File: src/rtl/imem_loader.sv
// UART boot loader: receives 8N1 bytes, packs them little-endian into 32-bit
// words and writes N_WORDS words into instruction memory while holding the
// CPU in reset. Releases the CPU once the last word has been written.
module imem_loader #(
    parameter int CLKS_PER_BIT = 868,
    parameter int N_WORDS      = 64,
    parameter int AW           = 6
) (
    input  logic          clk,
    input  logic          rst,
    input  logic          rx,
    output logic          imem_we,
    output logic [AW-1:0] imem_addr,
    output logic [31:0]   imem_wdata,
    output logic          cpu_rst,
    output logic          done,
    output logic          frame_err
);

    localparam int HALF = (CLKS_PER_BIT / 2 > 0) ? CLKS_PER_BIT / 2 : 1;
    localparam int TW   = $clog2(CLKS_PER_BIT + 1);

    localparam logic [TW-1:0] BIT_LAST  = TW'(CLKS_PER_BIT - 1);
    localparam logic [TW-1:0] HALF_LAST = TW'(HALF - 1);
    localparam logic [AW-1:0] LAST_WORD = AW'(N_WORDS - 1);

    typedef enum logic [1:0] {IDLE, START, DATA, STOP} state_t;

    logic          rx_meta_q, rx_sync_q;
    state_t        state_q;
    logic [TW-1:0] timer_q;
    logic [2:0]    bit_idx_q;
    logic [7:0]    shift_q;
    logic [23:0]   word_q;
    logic [1:0]    byte_cnt_q;
    logic [AW-1:0] widx_q;
    logic          we_q;
    logic [AW-1:0] addr_q;
    logic [31:0]   wdata_q;
    logic          done_q;
    logic          ferr_q;

    logic          stop_sample;
    logic          byte_ok;

    // Stop bit is sampled on the last timer tick of STOP; a high stop bit
    // completes a valid byte on this very edge.
    assign stop_sample = (state_q == STOP) && (timer_q == BIT_LAST);
    assign byte_ok     = stop_sample && rx_sync_q;

    // Two-flop synchronizer for the asynchronous line, idling high.
    always_ff @(posedge clk) begin
        if (rst) begin
            rx_meta_q <= 1'b1;
            rx_sync_q <= 1'b1;
        end else begin
            rx_meta_q <= rx;
            rx_sync_q <= rx_meta_q;
        end
    end

    // Receiver FSM: start-bit qualification at half a bit, then mid-bit sampling.
    always_ff @(posedge clk) begin
        if (rst) begin
            state_q   <= IDLE;
            timer_q   <= '0;
            bit_idx_q <= '0;
        end else begin
            case (state_q)
                IDLE: begin
                    timer_q <= '0;
                    if (!rx_sync_q) state_q <= START;
                end
                START: begin
                    if (timer_q == HALF_LAST) begin
                        timer_q   <= '0;
                        bit_idx_q <= '0;
                        state_q   <= rx_sync_q ? IDLE : DATA;
                    end else begin
                        timer_q <= timer_q + 1'b1;
                    end
                end
                DATA: begin
                    if (timer_q == BIT_LAST) begin
                        timer_q            <= '0;
                        shift_q[bit_idx_q] <= rx_sync_q;
                        bit_idx_q          <= bit_idx_q + 1'b1;
                        if (bit_idx_q == 3'd7) state_q <= STOP;
                    end else begin
                        timer_q <= timer_q + 1'b1;
                    end
                end
                STOP: begin
                    if (timer_q == BIT_LAST) begin
                        timer_q <= '0;
                        state_q <= IDLE;
                    end else begin
                        timer_q <= timer_q + 1'b1;
                    end
                end
                default: state_q <= IDLE;
            endcase
        end
    end

    // Sticky framing error: any low stop bit, including bytes after done.
    always_ff @(posedge clk) begin
        if (rst) ferr_q <= 1'b0;
        else if (stop_sample && !rx_sync_q) ferr_q <= 1'b1;
    end

    // Word assembly and memory write; the address advances while the strobe is high.
    always_ff @(posedge clk) begin
        if (rst) begin
            byte_cnt_q <= '0;
            widx_q     <= '0;
            we_q       <= 1'b0;
            addr_q     <= '0;
            wdata_q    <= '0;
            done_q     <= 1'b0;
        end else begin
            we_q <= 1'b0;
            if (we_q) begin
                widx_q <= widx_q + 1'b1;
                if (widx_q == LAST_WORD) done_q <= 1'b1;
            end
            if (byte_ok && !done_q) begin
                byte_cnt_q <= byte_cnt_q + 1'b1;
                case (byte_cnt_q)
                    2'd0: word_q[7:0]   <= shift_q;
                    2'd1: word_q[15:8]  <= shift_q;
                    2'd2: word_q[23:16] <= shift_q;
                    default: begin
                        we_q    <= 1'b1;
                        addr_q  <= widx_q;
                        wdata_q <= {shift_q, word_q};
                    end
                endcase
            end
        end
    end

    assign imem_we    = we_q;
    assign imem_addr  = addr_q;
    assign imem_wdata = wdata_q;
    assign done       = done_q;
    assign cpu_rst    = ~done_q;
    assign frame_err  = ferr_q;

endmodule

File: config.mk
export PLATFORM = asap7
export DESIGN_NAME = imem_loader
export DESIGN_NICKNAME = d
export VERILOG_FILES = /design/src/rtl/imem_loader.sv
export SDC_FILE = /design/constraint.sdc
export NUM_CORES = 1
export LEC_CHECK = 0
export BUFFER_PORTS_ARGS = -buffer_cell BUFx2_ASAP7_75t_R
export CORE_ASPECT_RATIO = 2
export CORE_MARGIN = 1
export CORE_UTILIZATION = 30
export CORNER = TC
export DETAILED_ROUTE_END_ITERATION = 10
export SETUP_SLACK_MARGIN = 15.0
export SLEW_MARGIN = 10
export SYNTH_ARGS = -nofsm -noshare
export SYNTH_HDL_FRONTEND = slang
export SYNTH_SLANG_ARGS = --single-unit
File: constraint.sdc
# times in ps, capacitances in fF
create_clock -name clk -period 950 [get_ports clk]
set_clock_uncertainty 15 [all_clocks]
set_input_delay 142.5 -clock clk [delete_from_list [all_inputs] [get_ports clk]]
set_output_delay 142.5 -clock clk [all_outputs]
set_load 10 [all_outputs]
# After elaboration in Yosys (flattened, before gate mapping)
# Index checks and enable logic that the tools add are counted.
# totals
regBits	98
in_bits	3
# op_classes
n_addsub	4
n_lt_le_gt_ge	2
eq_ne	14
muxes	17
n_bitwise	4
n_reduce_logical	21
# op_table
operator	count
10-bit one-hot mux with 3 select lines	1
10-bit 2-to-1 mux	2
3-bit AND reduction	5
2-bit 2-to-1 mux	6
10-bit by 1-bit adder with 10-bit output, second input constant	1
10-bit == test, second input constant	1
10-bit by 9-bit == test with 1-bit output, second input constant	1
8-bit bitwise mux	1
2-bit inequality test, second input constant	4
2-bit one-hot mux with 4 select lines	1
6-bit by 1-bit adder with 6-bit output, second input constant	1
2-bit == test, second input constant	3
6-bit == test, second input constant	1
3-bit 2-to-1 mux	2
3-bit one-hot mux with 2 select lines	1
1-bit logical AND	5
5-bit AND reduction	1
2-bit by 1-bit == test with 1-bit output, second input constant	2
2-bit zero test	2
3-bit by 4-bit < comparator with 1-bit output, second input constant	1
1-bit inverter	4
2-bit AND reduction	2
2-bit OR reduction	2
3-bit by 1-bit adder with 3-bit output, second input constant	1
9 further kinds	11

# Depth between registers and ports, before layout
# Gate-level depths: netlist of the first run.
# depth
depth_word	6
mapped_depth	8
depth_no_buf	5

# Least setup slack after synthesis of the first run
# Ideal clock, no wire load.
# synth_timing
path_kind	register -> register
start	register done_q, in the netlist done
end	register addr_q[1], in the netlist imem_addr[1]
setup_ps	21.6
arrival_time_ps	380.7
t_required_ps	913.4
slack_ps	532.7
stages_incl_launch_ff	8
synth_period_minus_slack_ps	417.3
cell_sequence	DFFHQNx1 > INVx1 > OR4x1 > OR4x1 > OR3x1 > BUFx6f > BUFx12f > OAI21x1
# synth_via
elab_chain_len	3
# synth_rtl
element	line	source
start, declared	40	logic done_q;
start signal, assigned	120	done_q <= 1'b0;
start signal, assigned	125	if (widx_q == LAST_WORD) done_q <= 1'b1;
1-bit zero test	127	if (byte_ok && !done_q) begin
1-bit logical AND	127	
2-bit AND reduction (no source line)	n/a	
end signal, assigned	135	addr_q <= widx_q;
end, declared	38	logic [AW-1:0] addr_q;
# Every way passes these cells.
# A chain may end at the register's enable or synchronous reset.

# Worst setup path after layout of the first run
# layout_timing
start	register timer_q[5]
end	register wdata_q[5], in the netlist imem_wdata[5]
# layout_via
elab_chain_len	5
# layout_rtl
element	line	source
start, declared	31	logic [TW-1:0] timer_q;
start signal, assigned	80	timer_q <= timer_q + 1'b1;
start signal, assigned	90	timer_q <= timer_q + 1'b1;
start signal, assigned	98	timer_q <= timer_q + 1'b1;
10-bit == test	48	assign stop_sample = (state_q == STOP) && (timer_q == BIT_LAST);
1-bit logical AND	48	
1-bit logical AND	49	assign byte_ok = stop_sample && rx_sync_q;
1-bit logical AND	127	
2-bit AND reduction (no source line)	n/a	
end signal, assigned	136	wdata_q <= {shift_q, word_q};
end, declared	39	logic [31:0] wdata_q;
# Every way passes these cells.

==> report_table.html, run 1 <==
<table>
<tr><th>Metric</th><th>Value</th></tr>
<tr><th colspan="2">Global route</th></tr>
<tr><td>Congestion Overflow GR</td><td>0</td></tr>
<tr><td>Number of global-route vias before repair</td><td>3468</td></tr>
<tr><td>Largest net degree at the start of global routing</td><td>52</td></tr>
<tr><td>Wire length of the first global-routing pass</td><td>1.71 mm</td></tr>
<tr><td>Aggregate global-route resource usage</td><td>a little under 5%</td></tr>
<tr><th colspan="2">Job</th></tr>
<tr><td>Max-capacitance violation count</td><td>0</td></tr>
<tr><th colspan="2">STA</th></tr>
<tr><td>Relative slew slack</td><td>a little under two fifths</td></tr>
<tr><td>Endpoints failing hold</td><td>0</td></tr>
<tr><td>Max Clock Freq</td><td>2.32 GHz</td></tr>
<tr><td>Worst Hold Slack</td><td>about 28 ps</td></tr>
<tr><td>Final setup violating endpoints</td><td>0</td></tr>
<tr><td>Total negative slack</td><td>0 ps</td></tr>
<tr><td>Actual slew at the worst max-slew pin</td><td>198 ps</td></tr>
<tr><td>Setup repair after global routing missed its margin</td><td>false</td></tr>
<tr><td>Fin crit period</td><td>431 ps</td></tr>
<tr><td>Period utilization</td><td>45.4%</td></tr>
<tr><td>Final Slew Violations</td><td>0</td></tr>
<tr><th colspan="2">Yosys</th></tr>
<tr><td>Number of register bits inferred by synthesis</td><td>98</td></tr>
<tr><td>Biggest area consumer among synthesized cells</td><td>DFFHQNx1</td></tr>
<tr><td>Instance count of the mapped netlist</td><td>445</td></tr>
<tr><td>Average size of a mapped cell</td><td>0.136 sq um</td></tr>
<tr><td>Net count after synthesis</td><td>448</td></tr>
<tr><td>Post-synth design cell area</td><td>roughly 60 sq um</td></tr>
<tr><td>Sequential share of the synthesized area</td><td>47.3%</td></tr>
<tr><td>Warnings from Yosys</td><td>1</td></tr>
<tr><td>Proportion of netlist area held by the largest area contributor</td><td>47.3%</td></tr>
<tr><td>Post-synthesis cell type count</td><td>28</td></tr>
<tr><td>Most area-consuming cells after synthesis</td><td>DFFHQNx1, OAI21x1, OR3x1</td></tr>
<tr><th colspan="2">Clock network</th></tr>
<tr><td>Hold buffers post-CTS</td><td>0</td></tr>
<tr><td>Root Buffer</td><td>BUFx4</td></tr>
<tr><td>Cells resized by post-CTS repair</td><td>0</td></tr>
<tr><td>Clock transition at the registers of the reported paths</td><td>around 27 ps</td></tr>
<tr><td>Clock latency on the worst-skew pair</td><td>approximately 65 ps</td></tr>
<tr><td>H-tree level count</td><td>3</td></tr>
<tr><td>Number of buffers added by the clock tree synthesis step</td><td>9</td></tr>
<tr><td>TritonCTS clock tree</td><td>built</td></tr>
<tr><td>Maximum clock insertion buffer count</td><td>2</td></tr>
<tr><td>Sink count of the clock tree</td><td>between 90 and 100</td></tr>
<tr><td>Post-CTS repair timing setup buffer count</td><td>0</td></tr>
<tr><th colspan="2">Layout</th></tr>
<tr><td>Count of inserted antenna diode cells</td><td>0</td></tr>
<tr><td>Fillers</td><td>955</td></tr>
<tr><td>Commonest cells after routing, fill and taps aside</td><td>DFFHQNx1, OR3x1, INVx1</td></tr>
<tr><td>Area Overhead vs Synth</td><td>11.6%</td></tr>
<tr><td>Most common library cell in the layout ignoring fill and taps</td><td>DFFHQNx1</td></tr>
<tr><td>Ratio of cells with drive above 1 in the final layout</td><td>~25%</td></tr>
<tr><td>Layout net count</td><td>around 470</td></tr>
<tr><th colspan="2">Route</th></tr>
<tr><td>Residual DRC count</td><td>0</td></tr>
<tr><td>Post-detailed-route wirelength per cell</td><td>1.67 um</td></tr>
<tr><td>Total Wirelength</td><td>1.04 mm</td></tr>
<tr><td>Via count</td><td>3711</td></tr>
<tr><td>Post-detailed-route via-to-cell ratio</td><td>5.97</td></tr>
<tr><td>TritonRoute pass-1 iters</td><td>4</td></tr>
<tr><td>Detailed router's first-iteration violation count</td><td>94</td></tr>
<tr><td>Antenna Nets Post-Route</td><td>0</td></tr>
<tr><th colspan="2">Placed design</th></tr>
<tr><td>Number of buffer cells added on primary ports</td><td>44</td></tr>
<tr><td>HPWL reported at the end of detailed placement</td><td>723 um</td></tr>
<tr><td>Routability congestion estimate</td><td>around 0.5</td></tr>
<tr><th colspan="2">Worst setup path</th></tr>
<tr><td>Startpoint type of the worst setup path</td><td>register</td></tr>
<tr><td>Kind of critical path</td><td>register to register</td></tr>
<tr><td>Required time worst endpoint</td><td>985 ps</td></tr>
<tr><td>Largest driver fanout on the critical path</td><td>27</td></tr>
<tr><td>CP endpoint kind</td><td>register</td></tr>
<tr><td>Arrival time worst endpoint</td><td>467 ps</td></tr>
<tr><th colspan="2">Power</th></tr>
<tr><td>Net switching component of the power</td><td>about 0.041 mW</td></tr>
<tr><td>Switching part of the total power</td><td>20.3%</td></tr>
<tr><td>Portion of total power attributed to sequential cells</td><td>a little over 60%</td></tr>
<tr><td>VDD IR max</td><td>0.857 mV</td></tr>
<tr><td>Cell-internal power</td><td>0.160 mW</td></tr>
<tr><td>Leak</td><td>approximately 64 nW</td></tr>
<tr><td>Clk network pwr share</td><td>a little under two fifths</td></tr>
<tr><td>Power per unit of standard cell area</td><td>2970 nW/um^2</td></tr>
<tr><td>Combinational fraction of design power</td><td>approximately 1.4%</td></tr>
<tr><th colspan="2">Die</th></tr>
<tr><td>Placeable Area</td><td>200 sq um</td></tr>
<tr><td>Number of standard-cell rows in the floorplan</td><td>74</td></tr>
<tr><td>Die height</td><td>22.1 um</td></tr>
<tr><td>Die outline area</td><td>266 sq um</td></tr>
<tr><td>Effective utilization at floorplan</td><td>30.3%</td></tr>
<tr><td>Overall die width</td><td>12.0 um</td></tr>
<tr><td>IO Count</td><td>45</td></tr>
<tr><th colspan="2">Run status</th></tr>
<tr><td>Status</td><td>finished, final reports clean</td></tr>
<tr><th colspan="2">Worst hold path</th></tr>
<tr><td>HP Class</td><td>register to register</td></tr>
</table>
[area by class of cell]
type	count	area (sq um)	area share, %
repair buffers	47	3.59	5.32
multi-input cells	261	26.7	39.6
inverters	54	2.38	3.52
flip-flops and latches	98	28.6	42.4
clock buffers	14	1.91	2.83
well taps	148	4.32	6.40
[state kept, by name, indices dropped and copies added (netlist names), 2 cells and up]
name / cells
imem_wdata: 32
word_q: 24
timer_q: 10
shift_q: 8
imem_addr: 6
widx_q: 6
bit_idx_q: 3
byte_cnt_q: 2
state_q: 2
[per-stage QoR]
step | worst slack, ps | util [%] | cells | total power, mW | instance area [sq um]
after floorplan | 533 | - | 445 | 0.130 | 60.4
after global placement | 474 | 32.7 | 606 | 0.130 | 65.2
after detailed placement | 470 | 32.7 | 606 | 0.130 | 65.2
after CTS | 517 | 33.6 | 620 | 0.202 | 67.2
after global routing | 504 | 33.8 | 622 | 0.205 | 67.4
final | 519 | 33.8 | 622 | 0.201 | 67.4
[logic make-up (layout without fill, tap and decap cells)]
logic type	count (synthesis)	after routing	synth area share, %
xor gates and xnor gates	6	6	1.59
DFF	98	98	47.3
buffers and inverters	86	115	8.54
AOI/OAI and AO/OA	90	90	17.4
and+or+nand+nor	165	165	25.1
[synthesized netlist by cell type]
cell type / count
AND2x2: 36
AND3x1: 16
AND4x1: 8
AND5x1: 7
AO21x1: 3
AO31x2: 1
AO32x1: 1
AOI211x1: 1
AOI21x1: 36
BUFx12f: 2
BUFx2: 29
BUFx6f: 1
DFFHQNx1: 98
INVx1: 53
INVx2: 1
NAND2x1: 17
NAND3x1: 1
NOR2x1: 3
NOR3x1: 1
OA211x2: 2
OA21x2: 4
OAI21x1: 42
OR2x2: 6
OR3x1: 54
OR4x1: 12
OR5x1: 4
XNOR2x2: 1
XOR2x2: 5
[critical path: stages, from the launching register on]
cell and delay [ps]:
DFFHQNx1 71, OR3x1 42, OR3x1 50, OR4x1 57, OR3x1 78, BUFx3 71, OAI21x1 23
[power by group through the flow]
stage | Sequential, mW | Combinational (mW) | Clock (mW)
6_report | 0.122 | 0.00278 | 0.0758
5_1_grt | 0.122 | 0.00299 | 0.0800
4_1_cts | 0.122 | 0.00283 | 0.0771
3_5_place_dp | 0.127 | 0.00282 | 0
3_3_place_gp | 0.127 | 0.00280 | 0
2_1_floorplan | 0.127 | 0.00314 | 0
[metal layers]
metal  part of all wire, %  routed length (um)  GRT usage (%)
M4                     5.8                  60           1.58
M3                      50                 516           9.94
M6                       0                   0              0
M2                      42                 438           10.9
M7                       0                   0              0
M5                     2.2                  23           1.45
[final timing paths]
kind	slack (ps)	endpoint	start	depth (start not counted)
max	519	imem_wdata[5]	timer_q[5]	6
min	28	rx_sync_q	rx_meta_q	1
max reg2reg	519	imem_wdata[5]	timer_q[5]	6
min reg2reg	28	rx_sync_q	rx_meta_q	1
Power figures use the tool's default switching activity.
==> run 2: changes to the inputs <==
clock period = 350 ps   (was 950 ps; I/O delays follow)
==> run 2 against run 1 <==
Compared with the run above:
- non-clock buffer count grew 13
- largest cell class unchanged
- utilization rose by 0.58 points
- register-to-register slack worse by 500 ps
- via count grew 1.9%
- global-route usage grew 0.069 points
- critical endpoint is now imem_wdata[26]
- sequential cell count did not move
- hold slack worse by 21 ps
==> report_table.html, run 2 (synthesis gave the netlist of run 1 again) <==
<table>
<tr><th>Metric</th><th>Value</th></tr>
<tr><th colspan="2">Worst setup path</th></tr>
<tr><td>Sequence of cells on the critical path</td><td>OR3x1, OR3x1, OR4x1, OR3x1, BUFx10, OAI21x1</td></tr>
<tr><td>Largest driver fanout on the critical path</td><td>38</td></tr>
<tr><td>Largest stage delay on the critical path</td><td>approximately 66 ps</td></tr>
<tr><td>Required time worst endpoint</td><td>386 ps</td></tr>
<tr><td>Flop2flop setup slack</td><td>21 ps</td></tr>
<tr><td>CP endpoint kind</td><td>register</td></tr>
<tr><td>Worst path buffer plus inverter count</td><td>1</td></tr>
<tr><td>Kind of critical path</td><td>register to register</td></tr>
<tr><td>Arrival time worst endpoint</td><td>between 300 and 400 ps</td></tr>
<tr><td>Largest delay contributor family on the critical path</td><td>simple AND/OR/NAND/NOR gates</td></tr>
<tr><td>Cell repeated most along the worst path</td><td>OR3x1</td></tr>
<tr><td>Startpoint type of the worst setup path</td><td>register</td></tr>
<tr><td>Slowest-stage cell, CP</td><td>DFFHQNx1</td></tr>
<tr><th colspan="2">Worst hold path</th></tr>
<tr><td>HP Class</td><td>primary input to register</td></tr>
<tr><th colspan="2">Clock network</th></tr>
<tr><td>Clock transition at the registers of the reported paths</td><td>~27 ps</td></tr>
<tr><td>Root Buffer</td><td>BUFx4</td></tr>
<tr><td>TritonCTS clock tree</td><td>built</td></tr>
<tr><td>Clock latency on the worst-skew pair</td><td>67 ps</td></tr>
<tr><td>Post-CTS repair timing setup buffer count</td><td>0</td></tr>
<tr><td>Maximum clock insertion buffer count</td><td>2</td></tr>
<tr><td>H-tree level count</td><td>3</td></tr>
<tr><td>Sink count of the clock tree</td><td>98</td></tr>
<tr><td>Number of buffers added by the clock tree synthesis step</td><td>9</td></tr>
<tr><th colspan="2">Power</th></tr>
<tr><td>Cell-internal power</td><td>0.426 mW</td></tr>
<tr><td>VDD IR max</td><td>2.44 mV</td></tr>
<tr><td>Clk network pwr share</td><td>a little under two fifths</td></tr>
<tr><td>Net switching component of the power</td><td>roughly 0.12 mW</td></tr>
<tr><td>Portion of total power attributed to sequential cells</td><td>60.8%</td></tr>
<tr><td>Power per unit of standard cell area</td><td>7920 nW/um^2</td></tr>
<tr><td>Leak</td><td>66.1 nW</td></tr>
<tr><td>Switching part of the total power</td><td>a little over a fifth</td></tr>
<tr><td>Tot Pwr</td><td>0.543 mW</td></tr>
<tr><td>Combinational fraction of design power</td><td>~1.8%</td></tr>
<tr><th colspan="2">Layout</th></tr>
<tr><td>Area of all placed cells without fillers</td><td>68.6 sq um</td></tr>
<tr><td>Commonest cells after routing, fill and taps aside</td><td>DFFHQNx1, OR3x1, INVx1</td></tr>
<tr><td>Ratio of cells with drive above 1 in the final layout</td><td>a little over a quarter</td></tr>
<tr><td>Count of inserted antenna diode cells</td><td>0</td></tr>
<tr><td>Flip-flop count of the largest register after layout</td><td>32</td></tr>
<tr><td>Most common library cell in the layout ignoring fill and taps</td><td>DFFHQNx1</td></tr>
<tr><td>Layout net count</td><td>487</td></tr>
<tr><td>Final std cells w/o fill</td><td>636</td></tr>
<tr><td>Area Overhead vs Synth</td><td>13.5%</td></tr>
<tr><th colspan="2">Die</th></tr>
<tr><td>Effective utilization at floorplan</td><td>between 30% and 40%</td></tr>
<tr><td>IO Count</td><td>45</td></tr>
<tr><td>Number of standard-cell rows in the floorplan</td><td>74</td></tr>
<tr><td>Placeable Area</td><td>about 200 sq um</td></tr>
<tr><td>Overall die width</td><td>12.0 um</td></tr>
<tr><td>Die height</td><td>approximately 22 um</td></tr>
<tr><td>Die outline area</td><td>266 sq um</td></tr>
<tr><th colspan="2">Route</th></tr>
<tr><td>Detailed router's first-iteration violation count</td><td>roughly 120</td></tr>
<tr><td>Wire length on M4</td><td>~60 um</td></tr>
<tr><td>Post-detailed-route wirelength per cell</td><td>roughly 1.7 um</td></tr>
<tr><td>Total Wirelength</td><td>around 1.1 mm</td></tr>
<tr><td>Via count</td><td>3782</td></tr>
<tr><td>Top metal layer carrying routed signals</td><td>M5</td></tr>
<tr><td>Antenna Nets Post-Route</td><td>0</td></tr>
<tr><td>Post-detailed-route via-to-cell ratio</td><td>5.95</td></tr>
<tr><td>Total length of routed M3 wires</td><td>538 um</td></tr>
<tr><td>M2 wire length</td><td>430 um</td></tr>
<tr><td>Residual DRC count</td><td>0</td></tr>
<tr><td>TritonRoute pass-1 iters</td><td>4</td></tr>
<tr><th colspan="2">Placed design</th></tr>
<tr><td>Routability congestion estimate</td><td>0.500</td></tr>
<tr><td>Inst Count DP</td><td>619</td></tr>
<tr><td>HPWL reported at the end of detailed placement</td><td>755 um</td></tr>
<tr><td>Number of buffer cells added on primary ports</td><td>44</td></tr>
<tr><td>Placement-stage cell area</td><td>66.5 sq um</td></tr>
<tr><th colspan="2">STA</th></tr>
<tr><td>Fin crit period</td><td>329 ps</td></tr>
<tr><td>Endpoints failing hold</td><td>0</td></tr>
<tr><td>Max Clock Freq</td><td>3.04 GHz</td></tr>
<tr><td>Final setup violating endpoints</td><td>0</td></tr>
<tr><td>Setup repair after global routing missed its margin</td><td>false</td></tr>
<tr><td>Final Slew Violations</td><td>0</td></tr>
<tr><td>Period utilization</td><td>93.9%</td></tr>
<tr><td>Relative slew slack</td><td>~71%</td></tr>
<tr><td>Actual slew at the worst max-slew pin</td><td>94.3 ps</td></tr>
<tr><td>Total negative slack</td><td>0 ps</td></tr>
<tr><th colspan="2">Job</th></tr>
<tr><td>Max-capacitance violation count</td><td>0</td></tr>
<tr><th colspan="2">Global route</th></tr>
<tr><td>Wire length of the first global-routing pass</td><td>approximately 1.7 mm</td></tr>
<tr><td>Aggregate global-route resource usage</td><td>about 5.0%</td></tr>
<tr><td>Number of global-route vias before repair</td><td>3474</td></tr>
<tr><td>Congestion Overflow GR</td><td>0</td></tr>
<tr><td>Largest net degree at the start of global routing</td><td>39</td></tr>
<tr><th colspan="2">Run status</th></tr>
<tr><td>Status</td><td>finished, final reports clean</td></tr>
</table>
run 2: changes by cell type in the layout (fill, tap and decap cells not counted), sizes merged:
cell / change
BUF: +12
INV: +2
run 2: layout make-up:
| cell class | count | area (sq um) |
|---|---|---|
| fillers | 984 | 131 |
| flip-flops and latches | 98 | 28.6 |
| multi-input cells | 261 | 26.7 |
| repair buffers | 60 | 4.69 |
| well taps | 148 | 4.32 |
| inverters | 54 | 2.42 |
| clock buffers | 13 | 1.71 |
| clock inverters | 2 | 0.190 |
run 2: worst paths after layout:
check,cells past startpoint,endpoint,from
setup reg to reg,6,imem_wdata[26],timer_q[6]
setup / recovery,6,imem_wdata[26],timer_q[6]
hold reg to reg,1,imem_wdata[6],word_q[6]
hold / removal,3,state_q[0],rst
run 2: timing repair:
item | 4_1_cts | 5_1_grt
endpoints found under the hold margin | 2 | 0
gates resized for setup | 0 | 2
hold buffers | 2 | 0
endpoints found under the setup margin | 0 | 15
run 2: worst register-to-register path, stage delays in order, from the launching register on:
cell      delay [ps]
DFFHQNx1          66
OR3x1             40
OR3x1             35
OR4x1             51
OR3x1             37
BUFx10            35
OAI21x1           35
run 2: per-stage QoR:
step	hold slack [ps]	setup WS (ps)	utilization, %
after global placement	31.5	24.4	33.3
after CTS	5.24	19.6	34.3
final	6.82	21.3	34.4
after detailed placement	32.5	22.4	33.3
after global routing	3.76	15.0	34.4
after floorplan	30.7	10.7	-
run 2: metal layers:
layer / GRT usage, % / vias to the layer above
M7: 0 / -
M2: 11.3 / 2044
M3: 9.82 / 141
M6: 0 / 0
M4: 1.18 / 27
M1: - / 1570
M5: 1.97 / 0
run 2: power groups by stage:
stage | Combinational, mW | Clock [mW] | Sequential (mW)
4_1_cts | 0.00986 | 0.208 | 0.330
2_1_floorplan | 0.00844 | 0 | 0.344
3_5_place_dp | 0.00946 | 0 | 0.345
3_3_place_gp | 0.00947 | 0 | 0.345
5_1_grt | 0.0104 | 0.216 | 0.330
6_report | 0.00974 | 0.203 | 0.330
